The PDK used here is IHP SG13G2 with a modified .lib file: the timing, capacitance and power values were changed, while the .lef, .gds and wire RC files are unchanged. All results below are for the modified .lib, and differ from what the original PDK gives.

### src/rtl/fetch_pkg.sv
// Shared types and constants for the instruction fetch stage.
package fetch_pkg;

  typedef enum logic [0:0] {
    FETCH_ST_FETCH = 1'b0,
    FETCH_ST_DRAIN = 1'b1
  } fetch_state_t;

  // r15 reads as the instruction address plus two words
  localparam logic [31:0] PC_READ_OFFSET = 32'd8;

  typedef struct packed {
    logic [31:0] pc;
    logic [31:0] insn;
  } q_entry_t;

endpackage

### src/rtl/fetch_if.sv
// Instruction cache read port: request/wait handshake between fetch and icache.
interface fetch_if;
  logic [31:0] ic_rd_addr;
  logic        ic_rd_req;
  logic        ic_rd_wait;
  logic [31:0] ic_rd_data;

  modport master (output ic_rd_addr, ic_rd_req, input ic_rd_wait, ic_rd_data);
  modport slave  (input ic_rd_addr, ic_rd_req, output ic_rd_wait, ic_rd_data);
endinterface

### src/rtl/fetch_queue.sv
// Flushable prefetch FIFO of {pc, insn}; clear wins over push.
module fetch_queue
  import fetch_pkg::*;
#(
  parameter int QDEPTH = 2
) (
  input  logic     clk,
  input  logic     Nrst,
  input  logic     clr,
  input  logic     push,
  input  logic     pop,
  input  q_entry_t din,
  output q_entry_t dout,
  output logic     full,
  output logic     empty
);
  localparam int AW = $clog2(QDEPTH);
  localparam int CW = AW + 1;

  q_entry_t [QDEPTH-1:0] mem;
  logic [AW-1:0] rd_ptr, wr_ptr;
  logic [CW-1:0] count;
  logic do_push, do_pop;

  assign full    = (count == CW'(QDEPTH));
  assign empty   = (count == '0);
  assign do_push = push & ~full;
  assign do_pop  = pop & ~empty;
  assign dout    = mem[rd_ptr];

  always_ff @(posedge clk) begin
    if (!Nrst || clr) begin
      rd_ptr <= '0;
      wr_ptr <= '0;
      count  <= '0;
    end else begin
      if (do_push) begin
        mem[wr_ptr] <= din;
        wr_ptr      <= wr_ptr + AW'(1);
      end
      if (do_pop) rd_ptr <= rd_ptr + AW'(1);
      count <= count + CW'(do_push) - CW'(do_pop);
    end
  end
endmodule

### src/rtl/fetch.sv
// Instruction fetch stage: owns the fetch PC, streams from the icache into a
// prefetch queue, and redirects on jumps. FETCH_PERF_COUNTERS_EN adds perf counters.
module fetch
  import fetch_pkg::*;
#(
  parameter logic [31:0] RESET_PC = 32'h0000_0000,
  parameter int          QDEPTH   = 2
) (
  input  logic        clk,
  input  logic        Nrst,
  input  logic        stall,
  input  logic        jmp,
  input  logic [31:0] jmppc,
  fetch_if.master     cache,
  output logic        bubble,
  output logic [31:0] insn,
  output logic [31:0] pc
`ifdef FETCH_PERF_COUNTERS_EN
  ,
  output logic [31:0] perf_fetched,
  output logic [31:0] perf_bubbles
`endif
);
  fetch_state_t state;
  logic [31:0]  fetch_pc, target, jtgt;
  logic         pend, req, accept, live, bypass, push, pop;
  logic         q_full, q_empty;
  q_entry_t     q_head, q_in;

  assign jtgt = jmppc & ~32'h3;

  // A request left waiting stays up until the cache answers, whatever the queue does
  always_comb begin
    req = 1'b0;
    if (Nrst) begin
      if (state == FETCH_ST_DRAIN || pend) req = 1'b1;
      else                                 req = ~q_full | (q_empty & ~stall);
    end
  end

  assign accept = req & ~cache.ic_rd_wait;
  assign live   = accept & (state == FETCH_ST_FETCH) & ~jmp;
  assign bypass = live & q_empty & ~stall;
  assign push   = live & ~bypass;
  assign pop    = ~jmp & ~stall & ~q_empty;
  assign q_in   = '{pc: fetch_pc + PC_READ_OFFSET, insn: cache.ic_rd_data};

  assign cache.ic_rd_req  = req;
  assign cache.ic_rd_addr = fetch_pc;

  fetch_queue #(.QDEPTH(QDEPTH)) u_queue (
    .clk   (clk),
    .Nrst  (Nrst),
    .clr   (jmp),
    .push  (push),
    .pop   (pop),
    .din   (q_in),
    .dout  (q_head),
    .full  (q_full),
    .empty (q_empty)
  );

  always_ff @(posedge clk) begin
    if (!Nrst) begin
      state    <= FETCH_ST_FETCH;
      fetch_pc <= RESET_PC;
      target   <= '0;
      pend     <= 1'b0;
      bubble   <= 1'b1;
      insn     <= '0;
      pc       <= '0;
    end else begin
      pend <= (state == FETCH_ST_FETCH) & req & cache.ic_rd_wait & ~jmp;

      if (jmp) begin
        if (req & cache.ic_rd_wait) begin
          state  <= FETCH_ST_DRAIN;
          target <= jtgt;
        end else begin
          state    <= FETCH_ST_FETCH;
          fetch_pc <= jtgt;
        end
      end else if (state == FETCH_ST_DRAIN) begin
        if (accept) begin
          state    <= FETCH_ST_FETCH;
          fetch_pc <= target;
        end
      end else if (accept) begin
        fetch_pc <= fetch_pc + 32'd4;
      end

      if (jmp) begin
        bubble <= 1'b1;
      end else if (!stall) begin
        if (!q_empty) begin
          bubble <= 1'b0;
          insn   <= q_head.insn;
          pc     <= q_head.pc;
        end else if (bypass) begin
          bubble <= 1'b0;
          insn   <= cache.ic_rd_data;
          pc     <= fetch_pc + PC_READ_OFFSET;
        end else begin
          bubble <= 1'b1;
        end
      end
    end
  end

`ifdef FETCH_PERF_COUNTERS_EN
  always_ff @(posedge clk) begin
    if (!Nrst) begin
      perf_fetched <= '0;
      perf_bubbles <= '0;
    end else begin
      if (live)            perf_fetched <= perf_fetched + 32'd1;
      if (bubble && !stall) perf_bubbles <= perf_bubbles + 32'd1;
    end
  end
`endif
endmodule
### src/flat_wrapper.sv
// flat-port wrapper written by rule: the top's interface ports become plain ports
module fetch_flat import fetch_pkg::*;
#(
  parameter logic [31:0] RESET_PC = 32'h0000_0000,
  parameter int          QDEPTH   = 2
)
  (clk, Nrst, stall, jmp, jmppc, bubble, insn, pc, cache_ic_rd_addr, cache_ic_rd_req, cache_ic_rd_wait, cache_ic_rd_data);
  fetch_if cache_i ();
  input  logic clk;
  input  logic Nrst;
  input  logic stall;
  input  logic jmp;
  input  logic [31:0] jmppc;
  output logic bubble;
  output logic [31:0] insn;
  output logic [31:0] pc;
  output wire logic [$bits(cache_i.ic_rd_addr)-1:0] cache_ic_rd_addr;
  output wire logic [$bits(cache_i.ic_rd_req)-1:0] cache_ic_rd_req;
  input wire logic [$bits(cache_i.ic_rd_wait)-1:0] cache_ic_rd_wait;
  input wire logic [$bits(cache_i.ic_rd_data)-1:0] cache_ic_rd_data;
  assign cache_ic_rd_addr = cache_i.ic_rd_addr;
  assign cache_ic_rd_req = cache_i.ic_rd_req;
  assign cache_i.ic_rd_wait = cache_ic_rd_wait;
  assign cache_i.ic_rd_data = cache_ic_rd_data;
  fetch #(.RESET_PC(RESET_PC), .QDEPTH(QDEPTH)) u_core (.clk(clk), .Nrst(Nrst), .stall(stall), .jmp(jmp), .jmppc(jmppc), .cache(cache_i), .bubble(bubble), .insn(insn), .pc(pc));
endmodule
### config.mk
export PLATFORM = ihp-sg13g2
export DESIGN_NAME = fetch_flat
export DESIGN_NICKNAME = d
export VERILOG_FILES = /design/src/rtl/fetch_pkg.sv /design/src/rtl/fetch_if.sv /design/src/rtl/fetch_queue.sv /design/src/rtl/fetch.sv /design/src/flat_wrapper.sv
export SDC_FILE = /design/constraint.sdc
export NUM_CORES = 1
export LEC_CHECK = 0
export ABC_AREA = 1
export ABC_CLOCK_PERIOD_IN_PS = 2200
export BUFFER_PORTS_ARGS = -buffer_cell sg13g2_buf_4
export CORE_UTILIZATION = 45
export CTS_BUF_LIST = sg13g2_buf_8
export DETAILED_ROUTE_END_ITERATION = 12
export HOLD_SLACK_MARGIN = 0.05
export LIB_FILES = /design/modified/sg13g2_stdcell_typ_1p20V_25C.lib
export PLACE_DENSITY = 0.65
export SLEW_MARGIN = 20
export SYNTH_ARGS = -nofsm -noshare
export SYNTH_HDL_FRONTEND = slang
export SYNTH_SLANG_ARGS = --single-unit
### constraint.sdc
create_clock -name clk -period 2.2 [get_ports clk]
set_clock_uncertainty 0.1 [all_clocks]
set_input_delay 0.44 -clock clk [delete_from_list [all_inputs] [get_ports clk]]
set_output_delay 0.44 -clock clk [all_outputs]
set_load 0.005 [all_outputs]
### ihp-sg13g2_excerpts/config.mk
# From ihp-sg13g2/config.mk (excerpt)
# The design's config.mk overrides what is set with ?=.
export DONT_USE_CELLS += \
sg13g2_lgcp_1 \
sg13g2_sighold \
sg13g2_slgcp_1 \
sg13g2_dfrbp_2
export MIN_ROUTING_LAYER    ?= Metal2
export MAX_ROUTING_LAYER    ?= Metal5
### ihp-sg13g2_excerpts/tech.lef
# From ihp-sg13g2/lef/sg13g2_tech.lef (excerpt)
LAYER Metal2
  TYPE ROUTING ;
  DIRECTION VERTICAL ;
  PITCH 0.48 ;
  WIDTH 0.20 ;
END Metal2
LAYER Metal3
  TYPE ROUTING ;
  DIRECTION HORIZONTAL ;
  PITCH 0.42 ;
  WIDTH 0.20 ;
END Metal3
LAYER Metal4
  TYPE ROUTING ;
  DIRECTION VERTICAL ;
  PITCH 0.48 ;
  WIDTH 0.20 ;
END Metal4
LAYER Metal5
  TYPE ROUTING ;
  DIRECTION HORIZONTAL ;
  PITCH 0.42 ;
  WIDTH 0.20 ;
END Metal5
# From ihp-sg13g2/lef/sg13g2_stdcell.lef (excerpt)
SITE CoreSite
  CLASS CORE ;
  SIZE 0.48 BY 3.78 ;
END CoreSite
### ihp-sg13g2_excerpts/setRC.tcl
# From ihp-sg13g2/setRC.tcl (excerpt)
# kohm/um and pF/um, for estimates until the routed wires are extracted.
set_layer_rc -layer Metal2 -resistance 2.53519E-03 -capacitance 1.69121E-04
set_layer_rc -layer Metal3 -resistance 1.54329E-03 -capacitance 1.82832E-04
set_layer_rc -layer Metal4 -resistance 6.31424E-04 -capacitance 1.66454E-04
set_layer_rc -layer Metal5 -resistance 6.84051E-04 -capacitance 8.57431E-05
set_wire_rc -signal -resistance 2.07259E-03 -capacitance 1.73072E-04
set_wire_rc -clock -resistance 2.48603E-03 -capacitance 1.44812E-04
### ihp-sg13g2_excerpts/modified/cells.lib
/* modified .lib: these are not the original PDK's values */
/* Excerpt of the modified library that the flow read. Cells: for some kinds of gate, the type with
   the most instances after synthesis of the first run. Some cells of the worst setup path after
   synthesis of the first run are included. Some of that path's arcs have their delay table, with
   only the index points near the path's slews and loads. Further tables are examples, with their
   first few index points only. Other cells, attributes and tables are omitted. */
/* /design/modified/sg13g2_stdcell_typ_1p20V_25C.lib (modified) */
library (sg13g2_stdcell_typ_1p20V_25C) {
  delay_model : table_lookup;
  capacitive_load_unit (1,pf);
  leakage_power_unit : "1pW";
  time_unit : "1ns";
  voltage_unit : "1V";
  nom_voltage : 1.2;
  power_lut_template (POWER_7x7ds1) {
    variable_1 : input_transition_time;
    variable_2 : total_output_net_capacitance;
  }
  lu_table_template (TIMING_DELAY_7x7ds1) {
    variable_1 : input_net_transition;
    variable_2 : total_output_net_capacitance;
  }
  power_lut_template (passive_POWER_7x1ds1) {
    variable_1 : input_transition_time;
  }
  cell (sg13g2_a21oi_1) {
    area : 9.072;
    cell_leakage_power : 283.903;
    pin (Y) {
      direction : "output";
      function : "!((A1*A2)+B1)";
      timing () {
        related_pin : "A1";
        timing_sense : negative_unate;
        timing_type : combinational;
        cell_rise (TIMING_DELAY_7x7ds1) {
          index_1 ("0.0186, 0.0966, 0.174");
          index_2 ("0.001, 0.0234, 0.039");
          values ( \
            "0.0633288, 0.241249, 0.362794", \
            "0.0980745, 0.285069, 0.407186", \
            "0.117094, 0.32191, 0.445581" \
          );
        }
      }
    }
    pin (A1) {
      direction : "input";
      capacitance : 0.00298378;
      rise_capacitance : 0.00295606;
      fall_capacitance : 0.0030115;
    }
    pin (A2) {
      direction : "input";
      capacitance : 0.003019;
      rise_capacitance : 0.00306486;
      fall_capacitance : 0.00297313;
    }
    pin (B1) {
      direction : "input";
      capacitance : 0.00284951;
      rise_capacitance : 0.00291931;
      fall_capacitance : 0.00277971;
    }
  }
  cell (sg13g2_and2_1) {
    area : 9.072;
    cell_leakage_power : 192.654;
    pin (X) {
      direction : "output";
      function : "(A*B)";
      timing () {
        related_pin : "A";
        timing_sense : positive_unate;
        timing_type : combinational;
        cell_rise (TIMING_DELAY_7x7ds1) {
          index_1 ("0.0186, 0.0966, 0.174");
          index_2 ("0.001, 0.0234");
          values ( \
            "0.0729272, 0.14859", \
            "0.108336, 0.18507", \
            "0.131572, 0.209215" \
          );
        }
      }
    }
    pin (A) {
      direction : "input";
      capacitance : 0.00241543;
      rise_capacitance : 0.00241715;
      fall_capacitance : 0.0024137;
    }
    pin (B) {
      direction : "input";
      capacitance : 0.00240931;
      rise_capacitance : 0.00246002;
      fall_capacitance : 0.0023586;
    }
  }
  cell (sg13g2_buf_1) {
    area : 7.2576;
    cell_leakage_power : 140.103;
    pin (X) {
      direction : "output";
      function : "A";
    }
    pin (A) {
      direction : "input";
      capacitance : 0.00160701;
      rise_capacitance : 0.00162784;
      fall_capacitance : 0.00158618;
    }
  }
  cell (sg13g2_buf_16) {
    area : 45.36;
    pin (X) {
      direction : "output";
      function : "A";
      timing () {
        related_pin : "A";
        timing_sense : positive_unate;
        timing_type : combinational;
        cell_rise (TIMING_DELAY_7x7ds1) {
          index_1 ("0.0186, 0.0966, 0.174");
          index_2 ("0.001, 0.3744, 0.624");
          values ( \
            "0.0962677, 0.2235, 0.299285", \
            "0.161009, 0.290295, 0.36592", \
            "0.203005, 0.335758, 0.411047" \
          );
        }
      }
    }
    pin (A) {
      direction : "input";
      capacitance : 0.0121054;
      rise_capacitance : 0.0123084;
      fall_capacitance : 0.0119024;
    }
  }
  cell (sg13g2_buf_4) {
    area : 14.5152;
    pin (X) {
      direction : "output";
      function : "A";
      timing () {
        related_pin : "A";
        timing_sense : positive_unate;
        timing_type : combinational;
        cell_fall (TIMING_DELAY_7x7ds1) {
          index_1 ("0.0186, 0.0966");
          index_2 ("0.001, 0.0936, 0.156");
          values ( \
            "0.107405, 0.217831, 0.278741", \
            "0.171734, 0.283895, 0.345075" \
          );
        }
      }
    }
    pin (A) {
      direction : "input";
      capacitance : 0.00262853;
      rise_capacitance : 0.00274003;
      fall_capacitance : 0.00251703;
    }
  }
  cell (sg13g2_buf_8) {
    area : 23.5872;
    pin (X) {
      direction : "output";
      function : "A";
      timing () {
        related_pin : "A";
        timing_sense : positive_unate;
        timing_type : combinational;
        cell_rise (TIMING_DELAY_7x7ds1) {
          index_1 ("0.0186, 0.0966, 0.174");
          index_2 ("0.001, 0.1872, 0.312");
          values ( \
            "0.0960971, 0.221383, 0.296834", \
            "0.161127, 0.288435, 0.36363", \
            "0.203435, 0.33412, 0.409154" \
          );
        }
      }
    }
    pin (A) {
      direction : "input";
      capacitance : 0.0060817;
      rise_capacitance : 0.00618328;
      fall_capacitance : 0.00598013;
    }
  }
  cell (sg13g2_dfrbpq_1) {
    area : 48.9888;
    cell_leakage_power : 1184.4;
    pin (Q) {
      direction : "output";
      function : "IQ";
      timing () {
        related_pin : "CLK";
        timing_sense : non_unate;
        timing_type : rising_edge;
        cell_rise (TIMING_DELAY_7x7ds1) {
          index_1 ("0.0186, 0.0966, 0.174");
          index_2 ("0.001, 0.0234, 0.039");
          values ( \
            "0.201642, 0.285807, 0.341685", \
            "0.250109, 0.335016, 0.391043", \
            "0.283222, 0.367973, 0.423986" \
          );
        }
      }
    }
    pin (CLK) {
      direction : "input";
      capacitance : 0.00210496;
      rise_capacitance : 0.00225671;
      fall_capacitance : 0.00192791;
      internal_power () {
        rise_power (passive_POWER_7x1ds1) {
          index_1 ("0.0186, 0.0966, 0.174");
          values ( \
            "0.0164597, 0.0158841, 0.0159235" \
          );
        }
      }
    }
    pin (D) {
      direction : "input";
      capacitance : 0.00107891;
      rise_capacitance : 0.00107124;
      fall_capacitance : 0.00108659;
    }
    pin (RESET_B) {
      direction : "input";
      capacitance : 0.00386586;
      rise_capacitance : 0.00387341;
      fall_capacitance : 0.00385957;
    }
    ff (IQ,IQN) {
      clear : "RESET_B'";
      clocked_on : "CLK";
      next_state : "D";
    }
  }
  cell (sg13g2_inv_1) {
    area : 5.4432;
    cell_leakage_power : 93.2447;
    pin (Y) {
      direction : "output";
      function : "!(A)";
    }
    pin (A) {
      direction : "input";
      capacitance : 0.00275275;
      rise_capacitance : 0.00280243;
      fall_capacitance : 0.00270308;
    }
  }
  cell (sg13g2_inv_4) {
    area : 10.8864;
    pin (Y) {
      direction : "output";
      function : "!(A)";
      timing () {
        related_pin : "A";
        timing_sense : negative_unate;
        timing_type : combinational;
        cell_rise (TIMING_DELAY_7x7ds1) {
          index_1 ("0.0186, 0.0966, 0.174");
          index_2 ("0.001, 0.0936");
          values ( \
            "0.0148719, 0.0751245", \
            "0.0276487, 0.112873", \
            "0.0337941, 0.142703" \
          );
        }
      }
    }
    pin (A) {
      direction : "input";
      capacitance : 0.0107723;
      rise_capacitance : 0.0109654;
      fall_capacitance : 0.010579;
    }
  }
  cell (sg13g2_nand2_1) {
    area : 7.2576;
    cell_leakage_power : 160.054;
    pin (Y) {
      direction : "output";
      function : "!(A*B)";
      internal_power () {
        related_pin : "B";
        rise_power (POWER_7x7ds1) {
          index_1 ("0.0186, 0.0966");
          index_2 ("0.001, 0.0234");
          values ( \
            "0.00237851, 0.00255841", \
            "0.00219249, 0.00239242" \
          );
        }
      }
    }
    pin (A) {
      direction : "input";
      capacitance : 0.0024819;
      rise_capacitance : 0.00251777;
      fall_capacitance : 0.00244603;
    }
    pin (B) {
      direction : "input";
      capacitance : 0.00256118;
      rise_capacitance : 0.00266259;
      fall_capacitance : 0.00245977;
    }
  }
  cell (sg13g2_nand2b_1) {
    area : 9.072;
    pin (Y) {
      direction : "output";
      function : "!(!A_N*B)";
      timing () {
        related_pin : "A_N";
        timing_sense : positive_unate;
        timing_type : combinational;
        cell_rise (TIMING_DELAY_7x7ds1) {
          index_1 ("0.0966, 0.174");
          index_2 ("0.001, 0.0234, 0.039");
          values ( \
            "0.081169, 0.143911, 0.185433", \
            "0.101151, 0.164467, 0.205924" \
          );
        }
      }
    }
    pin (A_N) {
      direction : "input";
      capacitance : 0.00192827;
      rise_capacitance : 0.00195401;
      fall_capacitance : 0.00190254;
    }
    pin (B) {
      direction : "input";
      capacitance : 0.00260182;
      rise_capacitance : 0.00270359;
      fall_capacitance : 0.00250005;
    }
  }
  cell (sg13g2_nand3_1) {
    area : 9.072;
    pin (Y) {
      direction : "output";
      function : "!(A*B*C)";
      timing () {
        related_pin : "A";
        timing_sense : negative_unate;
        timing_type : combinational;
        cell_fall (TIMING_DELAY_7x7ds1) {
          index_1 ("0.0186, 0.0966");
          index_2 ("0.001, 0.0234");
          values ( \
            "0.0417331, 0.171231", \
            "0.0659496, 0.206227" \
          );
        }
      }
    }
    pin (A) {
      direction : "input";
      capacitance : 0.0024766;
      rise_capacitance : 0.00250754;
      fall_capacitance : 0.00244567;
    }
    pin (B) {
      direction : "input";
      capacitance : 0.00258816;
      rise_capacitance : 0.00267882;
      fall_capacitance : 0.0024975;
    }
    pin (C) {
      direction : "input";
      capacitance : 0.00256209;
      rise_capacitance : 0.00266621;
      fall_capacitance : 0.00245796;
    }
  }
  cell (sg13g2_nor2_1) {
    area : 7.2576;
    cell_leakage_power : 190.724;
    pin (Y) {
      direction : "output";
      function : "!(A+B)";
    }
    pin (A) {
      direction : "input";
      capacitance : 0.00218929;
      rise_capacitance : 0.00216877;
      fall_capacitance : 0.00220981;
    }
    pin (B) {
      direction : "input";
      capacitance : 0.00210172;
      rise_capacitance : 0.00215479;
      fall_capacitance : 0.00204864;
    }
  }
  cell (sg13g2_nor3_2) {
    area : 16.3296;
    pin (Y) {
      direction : "output";
      function : "!(A+B+C)";
      timing () {
        related_pin : "B";
        timing_sense : negative_unate;
        timing_type : combinational;
        cell_rise (TIMING_DELAY_7x7ds1) {
          index_1 ("0.0186, 0.0966");
          index_2 ("0.001, 0.0468");
          values ( \
            "0.0815189, 0.339438", \
            "0.112447, 0.376095" \
          );
        }
      }
    }
    pin (A) {
      direction : "input";
      capacitance : 0.00414698;
      rise_capacitance : 0.00409962;
      fall_capacitance : 0.00419434;
    }
    pin (B) {
      direction : "input";
      capacitance : 0.0041413;
      rise_capacitance : 0.00414011;
      fall_capacitance : 0.00414248;
    }
    pin (C) {
      direction : "input";
      capacitance : 0.00401173;
      rise_capacitance : 0.00413507;
      fall_capacitance : 0.00388839;
    }
  }
  cell (sg13g2_o21ai_1) {
    area : 9.072;
    cell_leakage_power : 211.489;
    pin (Y) {
      direction : "output";
      function : "!((A1+A2)*B1)";
      timing () {
        related_pin : "A1";
        timing_sense : negative_unate;
        timing_type : combinational;
        cell_rise (TIMING_DELAY_7x7ds1) {
          index_1 ("0.0186, 0.0966");
          index_2 ("0.001, 0.0234, 0.039");
          values ( \
            "0.0681783, 0.2281, 0.337604", \
            "0.0972553, 0.261153, 0.370945" \
          );
        }
      }
      internal_power () {
        related_pin : "B1";
        rise_power (POWER_7x7ds1) {
          index_1 ("0.0186, 0.0966");
          index_2 ("0.001, 0.0234, 0.039");
          values ( \
            "0.00226124, 0.00294696, 0.00293678", \
            "0.00205646, 0.00263182, 0.00268385" \
          );
        }
      }
    }
    pin (A1) {
      direction : "input";
      capacitance : 0.00300068;
      rise_capacitance : 0.00308312;
      fall_capacitance : 0.00291824;
    }
    pin (A2) {
      direction : "input";
      capacitance : 0.00297313;
      rise_capacitance : 0.00313951;
      fall_capacitance : 0.00280676;
    }
    pin (B1) {
      direction : "input";
      capacitance : 0.00285657;
      rise_capacitance : 0.00293666;
      fall_capacitance : 0.00277648;
    }
  }
  cell (sg13g2_tiehi) {
    area : 7.2576;
    cell_leakage_power : 77.8086;
    pin (L_HI) {
      direction : "output";
      function : "1";
    }
  }
  cell (sg13g2_xnor2_1) {
    area : 14.5152;
    cell_leakage_power : 473.284;
    pin (Y) {
      direction : "output";
      function : "!(A^B)";
      timing () {
        related_pin : "A";
        timing_sense : non_unate;
        timing_type : combinational;
        cell_rise (TIMING_DELAY_7x7ds1) {
          index_1 ("0.0186, 0.0966");
          index_2 ("0.001, 0.0234");
          values ( \
            "0.0799623, 0.27403", \
            "0.120449, 0.321317" \
          );
        }
      }
    }
    pin (A) {
      direction : "input";
      capacitance : 0.00477852;
      rise_capacitance : 0.00480673;
      fall_capacitance : 0.00475031;
    }
    pin (B) {
      direction : "input";
      capacitance : 0.00432506;
      rise_capacitance : 0.00434317;
      fall_capacitance : 0.00430696;
    }
  }
}
The following results are with the modified .lib, not the original.
==> The excerpt's cells in the synthesized netlist of the first run <==
{ "synth_cell_usage": {"columns": ["cell", "count", "total_area_um2"], "rows": [
  ["nand2_1", 445, 3229.6],
  ["o21ai_1", 301, 2730.7],
  ["dfrbpq_1", 253, 12394.2],
  ["inv_1", 247, 1344.5],
  ["nand3_1", 150, 1360.8],
  ["nand2b_1", 79, 716.7],
  ["buf_1", 53, 384.7],
  ["nor2_1", 45, 326.6],
  ["buf_8", 22, 518.9],
  ["a21oi_1", 19, 172.4],
  ["xnor2_1", 18, 261.3],
  ["buf_16", 11, 499.0],
  ["buf_4", 8, 116.1],
  ["and2_1", 3, 27.2],
  ["inv_4", 2, 21.8],
  ["nor3_2", 1, 16.3],
  ["tiehi", 1, 7.3],
  ["other types (16)", 134, 1454.9],
  ["all cells", 1792, 25582.8]
]} }

==> Cell delays on the worst setup path before layout of the first run <==
Ideal clock, no wire load.
{ "synth_launch": {"path_type": "in2reg", "port_arrival_ns": 0.4400} }
{ "synth_path_arcs": {"columns": ["cell", "pins", "edge_in_out", "in_slew_ns", "fanout", "load_pF", "cell_delay_ns"], "rows": [
  ["buf_4", "A -> X", "fall -> fall", 0.0000, 3, 0.0094, 0.1021],
  ["nor2_2", "A -> Y", "fall -> rise", 0.0377, 1, 0.0062, 0.0768],
  ["buf_8", "A -> X", "rise -> rise", 0.0588, 8, 0.0393, 0.1555],
  ["inv_8", "A -> Y", "rise -> fall", 0.0594, 6, 0.0184, 0.0272],
  ["nor3_2", "B -> Y", "fall -> rise", 0.0179, 3, 0.0094, 0.1283],
  ["nand2b_1", "A_N -> Y", "rise -> rise", 0.1264, 2, 0.0050, 0.1002],
  ["nand3_1", "A -> Y", "rise -> fall", 0.0463, 1, 0.0025, 0.0594],
  ["buf_4", "A -> X", "fall -> fall", 0.0482, 6, 0.0231, 0.1584],
  ["inv_4", "A -> Y", "fall -> rise", 0.0574, 2, 0.0185, 0.0350],
  ["buf_16", "A -> X", "rise -> rise", 0.0294, 10, 0.1035, 0.1402],
  ["buf_16", "A -> X", "rise -> rise", 0.0685, 10, 0.0254, 0.1461],
  ["nand2_1", "A -> Y", "rise -> fall", 0.0390, 1, 0.0019, 0.0381],
  ["nor2b_2", "B_N -> Y", "fall -> fall", 0.0300, 1, 0.0011, 0.0952]
]} }
{ "synth_path_end": {"arrival_ns": 1.7024, "required_time_ns": 1.9448, "setup_slack_ns": 0.2424} }

The following results are with the modified .lib, not the original.
==> results.yml, run 1 <==
cells_and_area:
  num-fill-cells: 3170
  area_growth_pct: 23.14
  n_antenna_cell: 0
  final_nets: 2452
  drive_above_1_share_pct: 13.39
sta:
  hold_viol_final: 0
  drv_slew: 0
  min_period_over_period_pct: 91.39
  fin_ws_ns: 0.1895
  tightest_slew_ns: 0.4902
  clock.fmax_mhz: 497.4
  setup-tns-final_ns: 0
  maxSlewHeadroom_pct: 80.45
  final-setup-viol-count: 0
  fin_crit_ns: 2.010
  drv_fanout: 0
  rsz0062_at_grt: "yes"
cts:
  cts-root-buf: "buf_8"
  cts_buffers: 42
  cts_buffer_depth: 3
  htree_levels: 3
  clock_latency_ns: 0.51
  cts_tree: "built"
  clkTransAtPathRegs_ns: 0.06
  cts_sinks: 253
place:
  place_worst_setup_slack_ns: -0.09522
  port_buffers: 160
  hpwl_um: 42350
  gp_congestion: 0.5184
synthesis:
  synth_top_area_share_pct: 48.45
  syn-cell-area_um2: 25580
  synth_xor_area_share_pct: 1.078
  synth_compound_area_share_pct: 12.02
  synth_comb_area_leader: "simple AND/OR/NAND/NOR gates"
  synth.avg_cell_area_um2: 14.28
  synth_most_common_cell: "nand2_1"
  synth_commonest_cells: "nand2_1 (445), o21ai_1 (301), dfrbpq_1 (253)"
  ys.flop_type: "dfrbpq_1"
  syn_inst: 1792
  ys_ff_latch: 253
  yosys.area.top_type: "dfrbpq_1"
  yosys-top-cells-area: "dfrbpq_1 (48%), nand2_1 (13%), o21ai_1 (11%)"
  ys_warn_count: 1
  synth.area.mux_share_pct: 0
  synth_cell_types: 33
  yosys.area_share.simple_pct: 25.72
  synth_seq_area_share_pct: 48.45
grt:
  grt_pass1_vias: 12720
  grt_pass1_wl_um: 81810
  antenna_found_initial: 0
  grt-ovfl-total: 0
  grt_max_degree: 9
  grt_usage_pct: 9.186
floorplan:
  tapCellCount: 0
  die_h_um: 273.4
  dieArea_um2: 74770
  die_w_um: 273.4
  start_util_pct: 45.85
  fp-row-count: 62
  core_um2: 55800
  ioPinCount: 167
critical_path:
  cp_cell_sequence: "nor2_1 -> nand3_1 -> nand2_1 -> nor3_2 -> nand2b_1 -> nand3_1 -> buf_4 -> buf_2 -> nand2b_1 -> nand2_1 -> nand2b_1 -> inv_1"
  r2r_cells: 12
  startpoint_type: "register"
  cp_common_cell: "nand2b_1"
  cp.required_ns: 2.45
  critPathMaxFanout: 8
  worstSetupPathType: "reg -> reg"
  endpoint_kind: "register"
  cpPeakStageDelay_ns: 0.30
  regToRegEndpoint: "u_core.pc[29]$_SDFFE_PN0P_"
  cpMaxStageDelayCell: "dfrbpq_1"
  cp.arrival_ns: 2.26
  reg2reg_from: "u_core.state$_SDFF_PN0_"
  r2r_setup_slack_ns: 0.19
routing:
  dr.pass1.iters: 4
  drt_iter0_markers: 531
  vias: 12410
  viasPerCell: 5.179
  drc: 0
  ant_nets: 0
  drt-wirelength-per-cell_um: 22.23
  routed_wl_um: 53290
power:
  combPwrFrac_pct: 8.0
  power.switching_mw: 1.674
  power_density_nw_per_um2: 471.5
  clkPwrFrac_pct: 24.2
  swShare_pct: 11.27
  vdd_drop_max_v: 0.009444
  p_leak_nw: 2438
  p_int_mw: 13.18
  seqPwrFrac_pct: 67.8
outcome:
  status: "completed"
worst_hold_path:
  hold_class: "in -> reg"
  whs_path_depth: 3
  worst_hold_path.endpoint: "u_core.target[15]$_SDFFE_PN0P_"
  holdCritStartpoint: "jmppc[15]"
job:
  max_cap_violations: 0
[final cells by class]
cell class	instances	area [µm²]	share of cell area, %
inverter	252	1399	4.440
clock buffer	49	1156	3.669
tie	257	1865	5.921
multi-input combinational	1155	9930	31.52
sequential	253	12390	39.34
timing repair buffer	422	4707	14.94
clock inverter	9	52.62	0.1670
[kinds of logic after synthesis]
group | after synthesis
AO/OA/AOI/OAI | 334
other | 2
flip-flops | 253
XOR/XNOR | 19
buffers and inverters | 382
AND/OR/NAND/NOR | 802
[state kept, by name (all words and copies together), names as in the netlist]
| signal | flops |
|---|---|
| u_core.u_queue.mem | 124 |
| u_core.bubble | 1 |
| u_core.target | 30 |
| u_core.pend | 1 |
| u_core.insn | 32 |
| u_core.pc | 30 |
| u_core.state | 1 |
| u_core.u_queue.rd_ptr | 1 |
| u_core.u_queue.count | 2 |
| u_core.cache.ic_rd_addr | 30 |
| u_core.u_queue.wr_ptr | 1 |
[per-stage QoR]
stage	hold slack (ns)	cell area, µm²	util, %	power, mW	std cells
6_report	0.09348	31500	56.46	14.85	2397
2_1_floorplan	0.2167	27430	-	10.90	2047
4_1_cts	0.05112	31140	55.80	14.87	2375
3_3_place_gp	0.2301	29620	53.08	11.31	2298
3_5_place_dp	0.2345	29620	53.08	11.34	2298
5_1_grt	0.05101	31500	56.46	15.23	2397
[worst max-delay path: cells and delay by family (launching register included)]
| family | cells | cell delay [ns] |
|---|---|---|
| DFF | 1 | 0.30 |
| buffers and inverters | 3 | 0.56 |
| and+or+nand+nor | 9 | 0.89 |
[cell usage in the layout, fill, tap and decap left out, types with 5 or more instances in the layout]
cell type and count:
buf_4 161, dfrbpq_1 253, buf_8 49, nand2_1 445, nand4_1 12, tiehi 253, nor2_2 10, a21oi_1 19
a22oi_1 6, o21ai_1 301, a21o_1 5, nand3_1 150, xnor2_1 18, nor2b_1 7, buf_1 163, nand2b_1 79
nor3_1 9, dlygate4sd3_1 41, inv_1 254, nor2b_2 34, buf_2 57, nor2_1 45
[power by group through the flow]
stage	Clock, mW	Sequential [mW]	Combinational (mW)
floorplan	0	10.2	0.733
global placement	0	10.2	1.09
detailed placement	0	10.2	1.11
CTS	3.65	10.1	1.15
global route	3.82	10.1	1.32
finish	3.59	10.1	1.18
[repair_timing]
action / CTS / global route
setup buffers: 0 / 0
resized for setup: 0 / 3
hold endpoints to repair: 27 / 28
endpoints found under the setup margin: 0 / 22
hold buffers: 19 / 22
[how the worst max path moves through the flow]
stage | slack [ns] | startpoint | cells after the start | to
2_1_floorplan | 0.24 | jmp | 13 | u_core.pc[2]$_SDFFE_PN0P_
3_3_place_gp | -0.08 | jmp | 13 | u_core.pc[20]$_SDFFE_PN0P_
3_5_place_dp | -0.1 | jmp | 12 | u_core.pc[29]$_SDFFE_PN0P_
4_1_cts | 0.11 | u_core.u_queue.count[0]$_SDFF_PP0_ | 12 | u_core.pc[29]$_SDFFE_PN0P_
5_1_grt | -0.02 | u_core.u_queue.count[0]$_SDFF_PP0_ | 11 | u_core.pc[9]$_SDFFE_PN0P_
6_report | 0.19 | u_core.state$_SDFF_PN0_ | 12 | u_core.pc[29]$_SDFFE_PN0P_
[metal layers]
| layer | vias to the layer above | GRT usage (%) | part of all wire, % | wire length [µm] |
|---|---|---|---|---|
| Metal1 | 6773 | - | - | - |
| Metal2 | 5439 | 20.90 | 50 | 26640 |
| Metal3 | 201 | 16.12 | 48 | 25350 |
| Metal4 | 0 | 0.1149 | 2.4 | 1297 |
| Metal5 | - | 0 | 0 | 0 |
Note: power is estimated with default switching activity, not from simulation.
==> run 2, diff against run 1 <==
--- a/config.mk
+++ b/config.mk
@@ -7,13 +7,12 @@
 export LEC_CHECK = 0
 export ABC_AREA = 1
 export ABC_CLOCK_PERIOD_IN_PS = 2200
-export BUFFER_PORTS_ARGS = -buffer_cell sg13g2_buf_4
 export CORE_UTILIZATION = 45
 export CTS_BUF_LIST = sg13g2_buf_8
 export DETAILED_ROUTE_END_ITERATION = 12
+export DONT_BUFFER_PORTS = 1
 export HOLD_SLACK_MARGIN = 0.05
 export LIB_FILES = /design/modified/sg13g2_stdcell_typ_1p20V_25C.lib
-export PLACE_DENSITY = 0.65
 export SLEW_MARGIN = 20
 export SYNTH_ARGS = -nofsm -noshare
 export SYNTH_HDL_FRONTEND = slang
The following results are with the modified .lib, not the original.
==> run 2 against run 1 <==
Effect of this change:
- the flow now finishes with violations (fanout limit)
- final area down 6.7%
- critical path type unchanged
- sequential share of layout area up 2.8 points
- largest power group unchanged
- worst hold slack got worse by 0.014 ns
- clock-buffer cell count stayed put
- combinational power is 16% lower
- sequential cell count unchanged
- setup slack got worse by 0.021 ns
- non-clock buffer count shrank 177
- largest cell class unchanged
==> results.yml, run 2 (synthesis gave the netlist of run 1 again) <==
critical_path:
  r2r_setup_slack_ns: 0.17
  cp_cell_sequence: "nor2_1 -> nand3_1 -> nand2_1 -> nor3_2 -> buf_1 -> nand2_2 -> nor2_2 -> buf_2 -> buf_2 -> nand3_1 -> o21ai_1"
  critPathMaxFanout: 8
  reg2reg_from: "u_core.state$_SDFF_PN0_"
  cp.arrival_ns: 2.27
  worstSetupPathType: "reg -> reg"
  cpMaxStageDelayCell: "buf_2"
  startpoint_type: "register"
  endpoint_kind: "register"
  cp.required_ns: 2.44
  regToRegEndpoint: "u_core.u_queue.mem[122]$_DFFE_PP_"
  r2r_cells: 11
  cpPeakStageDelay_ns: 0.28
cells_and_area:
  n_antenna_cell: 0
  final_common_cell: "nand2_1"
  biggestRegsByFlops: "u_core.u_queue.mem x124, u_core.insn x32"
  num-fill-cells: 3255
  seqCellArea_um2: 12400
  largest_reg_flops: 124
  multi_input_area_um2: 9937
  final_nets: 2275
  area_growth_pct: 14.94
  top_register: "u_core.u_queue.mem"
  fin_util_pct: 52.70
  drive_above_1_share_pct: 6.937
  mostFrequentLayoutCells: "nand2_1 (444), o21ai_1 (301), inv_1 (253), tiehi (253), dfrbpq_1 (252)"
routing:
  drt_iter0_markers: 706
  ant_nets: 0
  dr.pass1.iters: 5
  routed_wl_um: 53280
  drc: 0
  vias: 11950
  viasPerCell: 5.381
  drt-wirelength-per-cell_um: 24.00
cts:
  cts_tree: "built"
  clock_latency_ns: 0.52
  cts-root-buf: "buf_8"
  htree_levels: 3
  cts_buffer_depth: 3
  cts_sinks: 253
  clkTransAtPathRegs_ns: 0.06
  cts_buffers: 42
grt:
  antenna_found_initial: 0
  grt_usage_pct: 9.073
  grt-ovfl-total: 0
  grt_pass1_wl_um: 80640
  grt_max_degree: 116
  grt_pass1_vias: 12280
place:
  hpwl_um: 39380
  gp_congestion: 0.5205
  port_buffers: 0
  place_worst_setup_slack_ns: -0.03306
worst_hold_path:
  holdCritStartpoint: "cache_ic_rd_data[19]"
  worst_hold_path.endpoint: "u_core.insn[19]$_SDFFE_PN0P_"
  hold_class: "in -> reg"
  whs_path_depth: 3
sta:
  fin_crit_ns: 2.031
  rsz0062_at_grt: "no"
  hold_viol_final: 0
  final-setup-viol-count: 0
  drv_fanout: 2
  maxSlewHeadroom_pct: 80.67
  drv_slew: 0
  min_period_over_period_pct: 92.34
  clock.fmax_mhz: 492.3
  tightest_slew_ns: 0.4847
  fin_ws_ns: 0.1686
power:
  p_total_mw: 14.69
  p_leak_nw: 2565
  power_density_nw_per_um2: 499.7
  vdd_drop_max_v: 0.02225
floorplan:
  tapCellCount: 0
  dieArea_um2: 74770
  die_h_um: 273.4
  start_util_pct: 45.85
  core_um2: 55800
  fp-row-count: 62
  ioPinCount: 167
  die_w_um: 273.4
outcome:
  status: "finished with violations"
  violations: "fanout limit"
job:
  max_cap_violations: 0
[run 2: area by class of cell]
| class | instances | share of cell area, % |
|---|---|---|
| Timing Repair Buffer | 245 | 8.836 |
| Sequential cell | 253 | 42.15 |
| Inverter | 252 | 4.763 |
| Clock inverter | 9 | 0.1789 |
| Clock buffer | 49 | 3.930 |
| Multi-Input combinational cell | 1155 | 33.79 |
| Tie cell | 257 | 6.343 |
[run 2: worst max path at each step]
stage	startpoint	to	slack [ns]
2_1_floorplan	jmp	u_core.pc[2]$_SDFFE_PN0P_	0.24
3_3_place_gp	jmp	u_core.pc[26]$_SDFFE_PN0P_	-0.003
3_5_place_dp	jmp	u_core.pc[29]$_SDFFE_PN0P_	-0.03
4_1_cts	u_core.u_queue.count[0]$_SDFF_PP0_	u_core.target[17]$_SDFFE_PN0P_	0.05
5_1_grt	u_core.cache.ic_rd_addr[6]$_SDFFE_PN0P_	u_core.pc[22]$_SDFFE_PN0P_	0.006
6_report	u_core.state$_SDFF_PN0_	u_core.u_queue.mem[122]$_DFFE_PP_	0.17
[run 2: power by group]
part / switching, mW / internal (mW)
combinational: 0.478 / 0.510
clock: 1.05 / 2.57
sequential: 0.147 / 9.94
[run 2: metal layers]
metal	up-vias	part of all wire [%]	global-route usage (%)	routed length, µm
Metal5	-	0.054	0	29
Metal4	4	3.1	0.2987	1673
Metal3	234	48	16.09	25770
Metal2	5298	48	20.26	25810
Metal1	6409	-	-	-
[run 2: what timing repair did]
| item | 4_1_cts | 5_1_grt |
|---|---|---|
| endpoints found under the hold margin | 173 | 67 |
| gates resized for setup | 0 | 8 |
| setup buffers | 0 | 0 |
| endpoints found under the setup margin | 0 | 19 |
| hold buffers | 54 | 21 |
[run 2: through the flow]
stage                     setup TNS, ns  hold WS [ns]  cell area, µm²  std cells
after detailed placement        -0.1888        0.2335           26900       2087
after CTS                             0      -0.06621           28990       2199
after global placement        -0.008247        0.2290           26900       2087
after global routing                  0       0.05062           29410       2220
after floorplan                       0        0.2167           27430       2047
final                                 0       0.07935           29410       2220
[run 2: worst max-delay path: cells and delay by family, from the launching register on]
family	cells	cell delay (ns)
simple gates	7	0.67
compound gates	1	0.06
flops	1	0.27
buf+inv	3	0.75
==> run 3, diff against run 2 <==
--- a/config.mk
+++ b/config.mk
@@ -11,7 +11,7 @@
 export CTS_BUF_LIST = sg13g2_buf_8
 export DETAILED_ROUTE_END_ITERATION = 12
 export DONT_BUFFER_PORTS = 1
-export HOLD_SLACK_MARGIN = 0.05
+export HOLD_SLACK_MARGIN = 0.08
 export LIB_FILES = /design/modified/sg13g2_stdcell_typ_1p20V_25C.lib
 export SLEW_MARGIN = 20
 export SYNTH_ARGS = -nofsm -noshare
The following results are with the modified .lib, not the original.
==> run 3 against run 2 <==
Effect of this change:
- largest power group unchanged
- register-to-register slack about the same
- first-iteration DRC count is 6.7% lower
- the flow still finishes with violations (fanout limit)
- largest cell class unchanged
- combinational power about the same
- sequential cell count is the same
- sequential power about the same
==> results.yml, run 3 (synthesis gave the netlist of run 1 again) <==
outcome:
  status: "finished with violations"
  violations: "fanout limit"
cts:
  cts_tree: "built"
  cts_sinks: 253
  cts_setup_buffers: 0
  clkTransAtPathRegs_ns: 0.06
  cts-root-buf: "buf_8"
  clock_latency_ns: 0.51
  cts_buffer_depth: 3
  cts_buffers: 42
  htree_levels: 3
power:
  p_leak_nw: 2554
  p_total_mw: 14.70
  power_density_nw_per_um2: 497.5
  vdd_drop_max_v: 0.02224
cells_and_area:
  final_common_cell: "nand2_1"
  final_nets: 2286
  final_cell_area_um2: 29560
  biggestRegsByFlops: "u_core.u_queue.mem x124, u_core.insn x32"
  drive_above_1_share_pct: 6.858
  mostFrequentLayoutCells: "nand2_1 (444), o21ai_1 (301), inv_1 (253), tiehi (253), dfrbpq_1 (252)"
  top_register: "u_core.u_queue.mem"
  n_antenna_cell: 0
  largest_reg_flops: 124
  area_growth_pct: 15.53
job:
  max_cap_violations: 0
floorplan:
  tapCellCount: 0
  start_util_pct: 45.85
  fp-row-count: 62
  ioPinCount: 167
  die_h_um: 273.4
  dieArea_um2: 74770
  die_w_um: 273.4
  core_um2: 55800
routing:
  drt-wirelength-per-cell_um: 23.71
  vias: 11940
  dr.pass1.iters: 5
  drt_iter0_markers: 659
  drc: 0
  viasPerCell: 5.351
  ant_nets: 0
  routed_wl_um: 52910
sta:
  maxSlewHeadroom_pct: 60.00
  min_period_over_period_pct: 92.14
  rsz0062_at_grt: "no"
  fin_ws_ns: 0.1729
  setup-tns-final_ns: 0
  tightest_slew_ns: 1.003
  drv_slew: 0
  drv_fanout: 2
  fin_crit_ns: 2.027
  final-setup-viol-count: 0
  hold_viol_final: 0
  clock.fmax_mhz: 493.3
place:
  place_area_um2: 26900
  port_buffers: 0
  hpwl_um: 39380
  place_worst_setup_slack_ns: -0.03306
  gp_congestion: 0.5205
critical_path:
  endpoint_kind: "register"
  worstSetupPathType: "reg -> reg"
  reg2reg_from: "u_core.state$_SDFF_PN0_"
  r2r_cells: 11
  regToRegEndpoint: "u_core.u_queue.mem[122]$_DFFE_PP_"
  cp.arrival_ns: 2.26
  critPathMaxFanout: 8
  startpoint_type: "register"
  r2r_setup_slack_ns: 0.17
  cp.required_ns: 2.43
grt:
  grt-ovfl-total: 0
  antenna_found_initial: 0
  grt_pass1_wl_um: 80140
  grt_pass1_vias: 12270
  grt_max_degree: 116
  grt_usage_pct: 8.999
worst_hold_path:
  hold_class: "in -> reg"
  worst_hold_path.endpoint: "u_core.cache.ic_rd_addr[11]$_SDFFE_PN0P_"
  holdCritStartpoint: "jmp"
  whs_path_depth: 5
==> run 3: timing repair <==
item | 4_1_cts | 5_1_grt
endpoints found under the setup margin | 0 | 19
hold endpoints to repair | 186 | 90
hold buffers | 62 | 24
resized for setup | 0 | 8
==> run 3: how the worst max path moves through the flow <==
stage                                                 start                                end  slack, ns  cells past startpoint
floorplan                                               jmp          u_core.pc[2]$_SDFFE_PN0P_       0.24                     13
global placement                                        jmp         u_core.pc[26]$_SDFFE_PN0P_     -0.003                     11
detailed placement                                      jmp         u_core.pc[29]$_SDFFE_PN0P_      -0.03                     11
CTS                      u_core.u_queue.count[0]$_SDFF_PP0_     u_core.target[17]$_SDFFE_PN0P_       0.05                     11
global route        u_core.cache.ic_rd_addr[6]$_SDFFE_PN0P_         u_core.pc[22]$_SDFFE_PN0P_      0.006                      9
finish                              u_core.state$_SDFF_PN0_  u_core.u_queue.mem[122]$_DFFE_PP_       0.17                     11
==> run 3: per-layer routing <==
layer	routed length, µm	vias up	part of all wire [%]	GRT usage (%)
Metal4	1649	0	3.1	0.2987
Metal1	-	6426	-	-
Metal5	0	-	0	0
Metal2	25740	5285	49	20.10
Metal3	25520	227	48	15.94
==> run 3: cell type report <==
class	count	area [µm²]
fillers	3251	26240
flip-flops and latches	253	12400
multi-input cells	1155	9937
repair buffers	256	2749
tie cells	257	1865
inverters	252	1401
clock buffers	49	1156
clock inverters	9	52.62
==> run 3: where the power goes <==
part,internal (mW),switching (mW)
Clock,2.57,1.04
Sequential,9.94,0.148
Combinational,0.526,0.480
Total,13.0,1.67
==> run 3: stage by stage <==
| step | util [%] | std cells | hold WS (ns) |
|---|---|---|---|
| finish | 52.97 | 2231 | 0.1114 |
| global route | 52.97 | 2231 | 0.08706 |
| CTS | 52.19 | 2207 | -0.06621 |
| detailed placement | 48.21 | 2087 | 0.2335 |
| global placement | 48.21 | 2087 | 0.2290 |
| floorplan | - | 2047 | 0.2167 |
==> run 3: critical path, stage by stage (launching register included) <==
cell	delay, ns
dfrbpq_1	0.27
nor2_1	0.09
nand3_1	0.05
nand2_1	0.08
nor3_2	0.11
buf_1	0.19
nand2_2	0.08
nor2_2	0.14
buf_2	0.29
buf_2	0.28
nand3_1	0.12
o21ai_1	0.06
